==> config.mk <==
export PLATFORM = asap7
export DESIGN_NAME = ps2_key_encoder_flat
export DESIGN_NICKNAME = d
export VERILOG_FILES = /design/src/rtl/ps2_key_encoder_if.sv /design/src/rtl/ps2_key_encoder.sv /design/src/flat_wrapper.sv
export SDC_FILE = /design/constraint.sdc
export NUM_CORES = 1
export LEC_CHECK = 0
export BUFFER_PORTS_ARGS = -buffer_cell BUFx4_ASAP7_75t_R
export CAP_MARGIN = 20
export CORE_AREA = 1 1 13.6 13.8
export CORNER = TC
export DETAILED_ROUTE_END_ITERATION = 8
export DIE_AREA = 0 0 14.6 14.8
export GPL_TIMING_DRIVEN = 0
export PLACE_DENSITY = 0.43
export SLEW_MARGIN = 25
export SYNTH_ARGS = -nofsm -noshare
export SYNTH_HDL_FRONTEND = slang
export SYNTH_SLANG_ARGS = --single-unit
==> constraint.sdc <==
# times in ps, capacitances in fF
create_clock -name clk_sys -period 460 [get_ports clk_sys]
set_input_delay 0 -clock clk_sys [delete_from_list [all_inputs] [get_ports clk_sys]]
set_output_delay 0 -clock clk_sys [all_outputs]
set_load 0.5 [all_outputs]
==> src/rtl/ps2_key_encoder_if.sv <==
// Key event bus from the PS/2 receiver: the toggle-handshake key word
// plus its one-cycle strobe and the frame error pulse.
`timescale 1ns/1ps
interface ps2_key_encoder_if;
    logic [10:0] ps2_key;
    logic        key_strobe;
    logic        frame_err;

    modport master (output ps2_key, output key_strobe, output frame_err);
    modport slave  (input  ps2_key, input  key_strobe, input  frame_err);
endinterface

==> src/rtl/ps2_key_encoder.sv <==
// Receive-only PS/2 keyboard deserialiser producing the 11-bit toggle-handshake
// key event word {toggle, pressed, extended, code}.
`timescale 1ns/1ps
module ps2_key_encoder #(
    parameter int FILTER_LEN = 8,
    parameter int TIMEOUT    = 48000
) (
    input  logic clk_sys,
    input  logic reset,
    input  logic ps2_clk_in,
    input  logic ps2_data_in,
    ps2_key_encoder_if.master key_if
);

    localparam int FCW = $clog2(FILTER_LEN + 1);
    localparam int TCW = $clog2(TIMEOUT + 1);

    typedef enum logic [1:0] {IDLE, DATA, PARITY, STOP} state_t;

    logic           clk_s1, clk_s2, data_s1, data_s2;
    logic           clk_filt;
    logic [FCW-1:0] filt_cnt;
    logic           fall;

    state_t         state;
    logic [2:0]     bit_cnt;
    logic [7:0]     shift_reg;
    logic           parity_bit;
    logic [TCW-1:0] idle_cnt;
    logic           ext, rel;
    logic [2:0]     skip_cnt;
    logic [10:0]    key_q;
    logic           strobe_q, err_q;
    logic           frame_ok;

    // NOTE: every clocked block uses non-blocking (<=) so all flops update from
    // pre-edge values; blocking here would turn the synchroniser into a wire.
    always_ff @(posedge clk_sys) begin
        if (reset) begin
            // Reset to the idle-high bus level so no phantom edge appears on release.
            clk_s1  <= 1'b1;
            clk_s2  <= 1'b1;
            data_s1 <= 1'b1;
            data_s2 <= 1'b1;
        end else begin
            clk_s1  <= ps2_clk_in;
            clk_s2  <= clk_s1;
            data_s1 <= ps2_data_in;
            data_s2 <= data_s1;
        end
    end

    // Any sample matching the accepted level restarts the run, so only a
    // steady run of FILTER_LEN differing samples flips clk_filt.
    always_ff @(posedge clk_sys) begin
        if (reset) begin
            clk_filt <= 1'b1;
            filt_cnt <= '0;
        end else if (clk_s2 == clk_filt) begin
            filt_cnt <= '0;
        end else if (filt_cnt == FCW'(FILTER_LEN - 1)) begin
            clk_filt <= clk_s2;
            filt_cnt <= '0;
        end else begin
            filt_cnt <= filt_cnt + 1'b1;
        end
    end

    assign fall     = clk_filt && !clk_s2 && (filt_cnt == FCW'(FILTER_LEN - 1));
    assign frame_ok = data_s2 && ((^shift_reg) ^ parity_bit);

    always_ff @(posedge clk_sys) begin
        if (reset) begin
            state      <= IDLE;
            bit_cnt    <= '0;
            shift_reg  <= '0;
            parity_bit <= 1'b0;
            idle_cnt   <= '0;
            ext        <= 1'b0;
            rel        <= 1'b0;
            skip_cnt   <= '0;
            key_q      <= '0;
            strobe_q   <= 1'b0;
            err_q      <= 1'b0;
        end else begin
            strobe_q <= 1'b0;
            err_q    <= 1'b0;
            if (fall) begin
                idle_cnt <= '0;
                case (state)
                    IDLE: begin
                        if (!data_s2) begin
                            state   <= DATA;
                            bit_cnt <= '0;
                        end
                    end
                    DATA: begin
                        shift_reg <= {data_s2, shift_reg[7:1]};
                        bit_cnt   <= bit_cnt + 1'b1;
                        if (bit_cnt == 3'd7)
                            state <= PARITY;
                    end
                    PARITY: begin
                        parity_bit <= data_s2;
                        state      <= STOP;
                    end
                    STOP: begin
                        state <= IDLE;
                        if (!frame_ok) begin
                            err_q <= 1'b1;
                            ext   <= 1'b0;
                            rel   <= 1'b0;
                        end else if (skip_cnt != 3'd0) begin
                            skip_cnt <= skip_cnt - 1'b1;
                        end else if (shift_reg == 8'hE1) begin
                            skip_cnt <= 3'd7;
                        end else if (shift_reg == 8'hE0) begin
                            ext <= 1'b1;
                        end else if (shift_reg == 8'hF0) begin
                            rel <= 1'b1;
                        end else begin
                            key_q    <= {~key_q[10], ~rel, ext, shift_reg};
                            strobe_q <= 1'b1;
                            ext      <= 1'b0;
                            rel      <= 1'b0;
                        end
                    end
                    default: state <= IDLE;
                endcase
            end else begin
                if (idle_cnt != TCW'(TIMEOUT - 1))
                    idle_cnt <= idle_cnt + 1'b1;
                // A stalled partial frame is abandoned; IDLE itself never times out.
                if (state != IDLE && idle_cnt == TCW'(TIMEOUT - 1)) begin
                    state <= IDLE;
                    err_q <= 1'b1;
                    ext   <= 1'b0;
                    rel   <= 1'b0;
                end
            end
        end
    end

    assign key_if.ps2_key    = key_q;
    assign key_if.key_strobe = strobe_q;
    assign key_if.frame_err  = err_q;

endmodule

==> src/flat_wrapper.sv <==
// flat-port wrapper written by rule: the top's interface ports become plain ports
module ps2_key_encoder_flat 
#(
    parameter int FILTER_LEN = 8,
    parameter int TIMEOUT    = 48000
)
  (clk_sys, reset, ps2_clk_in, ps2_data_in, key_if_ps2_key, key_if_key_strobe, key_if_frame_err);
  ps2_key_encoder_if key_if_i ();
  input  logic clk_sys;
  input  logic reset;
  input  logic ps2_clk_in;
  input  logic ps2_data_in;
  output wire logic [$bits(key_if_i.ps2_key)-1:0] key_if_ps2_key;
  output wire logic [$bits(key_if_i.key_strobe)-1:0] key_if_key_strobe;
  output wire logic [$bits(key_if_i.frame_err)-1:0] key_if_frame_err;
  assign key_if_ps2_key = key_if_i.ps2_key;
  assign key_if_key_strobe = key_if_i.key_strobe;
  assign key_if_frame_err = key_if_i.frame_err;
  ps2_key_encoder #(.FILTER_LEN(FILTER_LEN), .TIMEOUT(TIMEOUT)) u_core (.clk_sys(clk_sys), .reset(reset), .ps2_clk_in(ps2_clk_in), .ps2_data_in(ps2_data_in), .key_if(key_if_i));
endmodule
# Word level (Yosys, flattened, before mapping)
# Cells that the tools add are included.
dict set report totals {
  ram_bits 0
  in_bits 4
  rom_bits 0
  out_inout_bits 13
  regBits 57
  n_memories 0
  word_cells 104
  latch_bits 0
}
dict set report op_classes {
  n_reduce_logical 24
  order_cmp 0
  div 0
  muxes 29
  eq_ne 19
  shift 0
  bitwise_logic 11
  multipliers 0
  addsub 4
}
# cell count
set op_table {}
lappend op_table {{equality test 8 bit (second input constant)} 3}
lappend op_table {{2-to-1 mux 1 bit} 20}
lappend op_table {{adder 16 x 1 -> 16 bit (second input constant)} 1}
lappend op_table {{equality test 16 bit (second input constant)} 1}
lappend op_table {{!= test 16 bit (second input constant)} 1}
lappend op_table {{!= test 3 bit (second input constant)} 5}
lappend op_table {{inverter 1 bit} 10}
lappend op_table {{AND reduction 5 bit} 2}
lappend op_table {{2-to-1 mux 3 bit} 3}
lappend op_table {{2-to-1 mux 2 bit} 4}
lappend op_table {{case mux 2 bit (4 select lines)} 1}
lappend op_table {{nonzero test 2 bit} 4}
lappend op_table {{XOR reduction 8 bit} 1}
lappend op_table {{AND reduction 7 bit} 1}
lappend op_table {{OR reduction 7 bit} 1}
lappend op_table {{case mux 3 bit (2 select lines)} 1}
lappend op_table {{AND reduction 2 bit} 3}
lappend op_table {{AND reduction 3 bit} 2}
lappend op_table {{adder 4 x 1 -> 4 bit (second input constant)} 1}
lappend op_table {{equality test 2 bit (second input constant)} 2}
lappend op_table {{equality test 4 x 3 -> 1 bit (second input constant)} 1}
lappend op_table {{logical AND 1 bit} 4}
lappend op_table {{!= test 2 bit (second input constant)} 2}
lappend op_table {{!= test 4 bit (second input constant)} 1}
lappend op_table {{other kinds (12)} 12}

# Logic depth before layout (Yosys ltp)
# Gate-level depths: netlist of run 1.
dict set report logic_depth {
  word_depth 8
  mapped_depth 9
  depth_no_buf 7
}

# Worst setup path before layout of run 1
# No wires, ideal clock.
dict set report synth_timing {
  path_type {register to register}
  startpoint {register u_core.idle_cnt[0]}
  endpoint {register u_core.idle_cnt[15]}
  arrival_time_ps 322.1
  t_required_ps 442.7
  path_slack_ps 120.6
  path_stages_with_launch 9
  path_buffers 1
  period_less_slack_ps 339.4
  setup_time_ps 17.3
  path_cell_list {DFFHQNx1 > OR5x1 > OR2x2 > BUFx4f > OR3x1 > OR3x1 > OR2x2 > XOR2x2 > AND2x2}
}
dict set report synth_between {
  elab_chain_len 1
  elab_cells_between_ends 2
  classes_between {add/sub (1); eq/ne (1)}
}
# element line_no
set synth_rtl {}
lappend synth_rtl {{start: declaration} ps2_key_encoder.sv:29} ;# logic [TCW-1:0] idle_cnt;
lappend synth_rtl {{start signal: assignment} ps2_key_encoder.sv:132} ;# idle_cnt <= idle_cnt + 1'b1;
lappend synth_rtl {{adder 16 x 1 -> 16 bit or != test 16 bit (tied branches)} {ps2_key_encoder.sv:132, ps2_key_encoder.sv:131}}
# Several ways; a longest one is shown, not always the timed one.
# A chain may end at the register's enable or synchronous reset.

# Worst setup path after layout of run 1
# Same ends and word-level chain as after synthesis.

==> results of run 1 <==
==> logic make-up after synthesis <==
kind of cell	synth area share, %
and+or+nand+nor	28.6
DFF	42.9
AOI/OAI and AO/OA	14.8
buffers and inverters	7.30
xor gates and xnor gates	6.40
==> critical path, cell delays in order (launching register included) <==
cell	delay (ps)
DFFHQNx1	74
OR5x1	54
OR2x2	28
BUFx4f	23
OR3x1	43
OR3x1	41
OR2x2	29
XOR2x2	33
AND2x2	19
==> power by group <==
part	internal (W)	total (W)	switching [W]
clock network	0.0000875	0.000144	0.0000564
registers	0.000147	0.000149	0.00000146
logic	0.00000344	0.00000707	0.00000361
==> cells in the mapped netlist (2+ instances only) <==
cell / instances
NOR2x1: 7
NOR3x1: 3
OR5x1: 3
INVx1: 35
AND5x1: 2
OA21x2: 7
BUFx2: 11
OA211x2: 23
DFFHQNx1: 57
NAND2x1: 34
OAI21x1: 5
AOI21x1: 3
AND2x2: 7
XNOR2x1: 5
OR4x1: 5
AND3x1: 20
XNOR2x2: 4
AND4x1: 2
OR2x2: 12
NAND3x1: 3
XOR2x2: 6
AND3x2: 2
AO21x1: 7
BUFx6f: 2
OR3x1: 16
==> layout make-up <==
class                      instances  area (um^2)  area share [%]
multi-input combinational        183         19.3            42.0
sequential                        57         16.6            36.2
tap                               94         2.74            5.97
timing repair buffer              25         2.26            4.92
clock buffer                      14         2.04            4.44
inverter                          35         1.53            3.33
buffer                            15         1.30            2.83
clock inverter                     2        0.146           0.317
==> per-stage QoR <==
stage               worst slack [ps]  power, W
floorplan                        121  0.000159
global placement                 104  0.000160
detailed placement               104  0.000160
CTS                              101  0.000303
global route                    92.2  0.000309
finish                           103  0.000300
==> per-layer routing <==
metal	vias to the layer above	GRT usage, %
M3	56	7.40
M7	-	0
M1	1044	-
M4	25	1.61
M2	1313	9.25
M6	0	0
M5	0	2.16
==> worst max-delay path by stage <==
stage | cells after the start | endpoint
finish | 8 | u_core.idle_cnt[15]
global route | 8 | u_core.idle_cnt[15]
CTS | 8 | u_core.idle_cnt[15]
detailed placement | 8 | u_core.idle_cnt[15]
global placement | 8 | u_core.idle_cnt[15]
floorplan | 8 | u_core.idle_cnt[15]
==> timing repair <==
action / in CTS / in global routing
endpoints found under the hold margin: 6 / 0
hold buffers: 10 / 0
setup buffers: 0 / 0
==> results.yml, run 1 <==
cells_and_area:
  drive_gt1_share_pct: 36.6
  syn_to_final_growth_pct: 18.6
  fin_util_pct: 28.9
  antenna_cells: 0
  instances_no_fill: 425
  fin_area_um2: 45.9
  largest_reg_flops: 16
  final_cell_mix: "57 x DFFHQNx1, 35 x INVx1, 34 x NAND2x1"
  layout.nets: 330
  nFillCells: 727
  layout_commonest_cell: "DFFHQNx1"
synth:
  synth_area_leaders: "DFFHQNx1 43%, NAND2x1 7.7%, OA211x2 6.9%"
  synth-main-ff-cell: "DFFHQNx1"
  synth_cells: 290
  synth.largest_area_cell: "DFFHQNx1"
  synth_top_area_share_pct: 42.9
  ys_seq_area_share_pct: 42.9
  synth.distinct_cells: 34
  synth_seq_cells: 57
  syn-cell-area_um2: 38.7
  syn_nets: 294
  avgSynthCellArea_um2: 0.134
  yosysWarnings: 1
  async_reset_ff_share_pct: 0
cts:
  cts_buffer_depth: 2
  clock_latency_ps: 62
  cts_resized: 0
  clk_pin_slew_worst_paths_ps: 21
  cts_sinks: 57
  cts_tree: "done"
  numCtsBuffers: 9
  root_buffer: "BUFx4"
  cts_max_level: 3
worst_hold_path:
  whs_endpoint: "u_core.state[1]"
  worstHoldStart: "reset"
  hold_class: "primary input to register"
  min_path_cells: 5
timing:
  fmax_mhz: 2800
  fin_skew_ps: 3.93
  fin_crit_sh_pct: 77.6
  slew_viol_final: 0
  max_slew_margin_pct: 80.2
  period_minus_slack_ps: 357
  finalSetupViolCount: 0
  worst_pin_slew_ps: 63.5
  final-hold-violation-count: 0
  rsz0062_at_grt: "no"
  final.setup.tns_ps: 0
  fin_hold_ws_ps: 9.41
placement:
  port_buffers: 15
  placed_area_um2: 43.0
  place.gp.congestion: 0.509
  dp.cells: 399
  dp_hpwl_um: 471
grt:
  grt_max_degree: 11
  overflow: 0
  grt_pass1_vias: 2361
  grt_pass1_wl_mm: 1.10
  grtUsageTotal_pct: 4.15
setup_path:
  r2r_slack_ps: 103
  reg2reg_to: "u_core.idle_cnt[15]"
  worstPathArrival_ps: 407
  critical_path_class: "register to register"
  crit_required_ps: 511
  start_kind: "register"
  cp-end-kind: "register"
  ff2ff_path_depth: 8
  path_max_fanout: 7
  cp-startpoint: "u_core.idle_cnt[0]"
  r2r-start: "u_core.idle_cnt[0]"
floorplanning:
  dieWidth_um: 14.6
  dieArea_um2: 216
  num_rows: 47
  die_h_um: 14.8
  io_pins: 17
  coreArea_um2: 159
  initial_utilization_pct: 24.4
route:
  via_count: 2438
  dr.pass1.iters: 2
  drc: 0
  wirelength_um: 661
  wl_m2_um: 320
  wl_m4_um: 26
  drtIter0Drc: 51
  route.top_layer_used: "M5"
  ant_nets: 0
  via_per_inst: 5.74
  wl_m3_um: 287
  wire_per_inst_um: 1.56
power:
  power.leakage_nw: 45.5
  power_density_nw_per_um2: 6520
  ir_drop_mv: 1.48
flow_run:
  drv_cap: 0
outcome:
  status: "finished clean"
(Power assumes the default switching activity.)
==> run 2: changes to the inputs <==
- PLACE_DENSITY: 0.43 -> 0.45
- clock period: 460 -> 315 ps (I/O delays scaled with it)
==> results.yml, run 2 (synthesis gave the netlist of run 1 again) <==
outcome:
  status: "finished with violations"
  violations: "setup timing"
power:
  p_int_w: 0.000315
  p_comb_share_pct: 3.3
  switchingPower_w: 0.0000852
  power.leakage_nw: 53.4
  p_total_w: 0.000400
  power_density_nw_per_um2: 8130
  swShare_pct: 21.3
  p_clk_share_pct: 42.7
  ir_drop_mv: 1.63
  power_frac_seq_pct: 54.0
cts:
  cts_max_level: 3
  cts_sinks: 57
  cts_tree: "done"
  root_buffer: "BUFx4"
  clk_pin_slew_worst_paths_ps: 20
  numCtsBuffers: 9
  clock_latency_ps: 61
  cts_buffer_depth: 2
timing:
  worst_pin_slew_ps: 58.1
  fin_hold_ws_ps: 9.72
  finalSetupViolCount: 11
  fin_ws_ps: -11.9
  slew_viol_final: 0
  rsz0062_at_grt: "yes"
  fmax_mhz: 3060
  fin_skew_ps: 3.70
  fin_crit_sh_pct: 104
  period_minus_slack_ps: 327
  final-hold-violation-count: 0
  max_slew_margin_pct: 81.8
  final.setup.tns_ps: -49.3
cells_and_area:
  drive_gt1_share_pct: 44.0
  syn_to_final_growth_pct: 27.1
  instances_no_fill: 458
  nFillCells: 783
  layout.nets: 364
  multiInputGateArea_um2: 19.7
  layout_commonest_cell: "DFFHQNx1"
  antenna_cells: 0
  ff_latch_area_um2: 16.7
  final_cell_mix: "55 x DFFHQNx1, 35 x INVx1, 33 x NAND2x1"
  largest_reg_flops: 16
setup_path:
  slowest_stage: "OR5x2"
  cp-end-kind: "register"
  path_max_fanout: 6
  cp.depth: 7
  start_kind: "register"
  cpMostUsedCell: "XNOR2x1"
  slowest_delay_ps: 71
  crit_required_ps: 364
  critical_path_class: "register to register"
  path_cells: "XNOR2x1, XNOR2x1, XNOR2x1, XNOR2x2, OR5x2, OAI21x1, AND3x2"
  crit_family: "XOR/XNOR gates"
  worstPathArrival_ps: 375
  path_buf_inv: 0
  ff2ff_path_depth: 7
route:
  ant_nets: 0
  drtIter0Drc: 31
  via_per_inst: 5.81
  drc: 0
  dr.pass1.iters: 4
  via_count: 2660
  wire_per_inst_um: 1.57
  wirelength_um: 719
floorplanning:
  dieArea_um2: 216
  io_pins: 17
  dieWidth_um: 14.6
  initial_utilization_pct: 24.4
  die_h_um: 14.8
  coreArea_um2: 159
  num_rows: 47
placement:
  dp_hpwl_um: 468
  dp.cells: 399
  place.gp.congestion: 0.516
  pre_cts_ws_ps: -40.5
  port_buffers: 15
grt:
  grt.busiest_layer: "M2"
  grtUsageTotal_pct: 4.35
  grt.m3_usage_pct: 8.08
  grt_max_degree: 11
  grt_pass1_vias: 2539
  overflow: 0
  m4_usage_pct: 1.16
  grt_pass1_wl_mm: 1.17
  grt_use_m2_pct: 9.85
worst_hold_path:
  min_path_cells: 5
  hold_class: "primary input to register"
flow_run:
  drv_cap: 0
-- run 2: worst min-delay path, cell delays in order --
cell and delay, ps:
BUFx2 13, BUFx2 15, BUFx2 18, BUFx2 26
AOI21x1 10
-- run 2: final timing paths --
path	start	end	slack, ps
setup / recovery	u_core.shift_reg[4]	u_core.skip_cnt[1]	-12
hold / removal	reset	u_core.state[1]	10
setup reg to reg	u_core.shift_reg[4]	u_core.skip_cnt[1]	-12
hold reg to reg	u_core.clk_s1	u_core.clk_s2	46
-- run 2: area by class of cell --
cell class                 count  share of cell area (%)
timing repair buffer          60                    11.3
tap                           94                    5.57
inverter                      35                    3.11
clock buffer                  14                    3.32
clock inverter                 1                   0.148
buffer                        14                    2.70
sequential                    57                    33.8
multi-input combinational    183                    40.0
-- run 2: metal layers --
layer / vias to the layer above / routed length, um
M1: 1108 / -
M2: 1448 / 325
M3: 88 / 339
M4: 16 / 33
M5: 0 / 21
M6: 0 / 0
M7: - / 0
-- run 2: what timing repair did --
item	4_1_cts	5_1_grt
pin swaps	13	13
gates resized for setup	7	4
hold buffers	10	0
cloned	1	0
hold endpoints to repair	6	0
setup endpoints to repair	19	14
setup buffers	27	7
-- run 2: through the flow --
stage / utilization, % / area (um^2)
after detailed placement: 27.1 / 43.1
after floorplan: - / 38.8
after global placement: 27.1 / 43.1
final: 31.0 / 49.2
after global routing: 31.0 / 49.2
after CTS: 30.4 / 48.4
-- run 2: power groups by stage --
stage          Combinational, W  Sequential (W)  Clock [W]
4_1_cts               0.0000132        0.000216   0.000175
2_1_floorplan        0.00000647        0.000225          0
3_3_place_gp         0.00000860        0.000225          0
6_report              0.0000132        0.000216   0.000171
5_1_grt               0.0000139        0.000216   0.000183
3_5_place_dp         0.00000863        0.000225          0
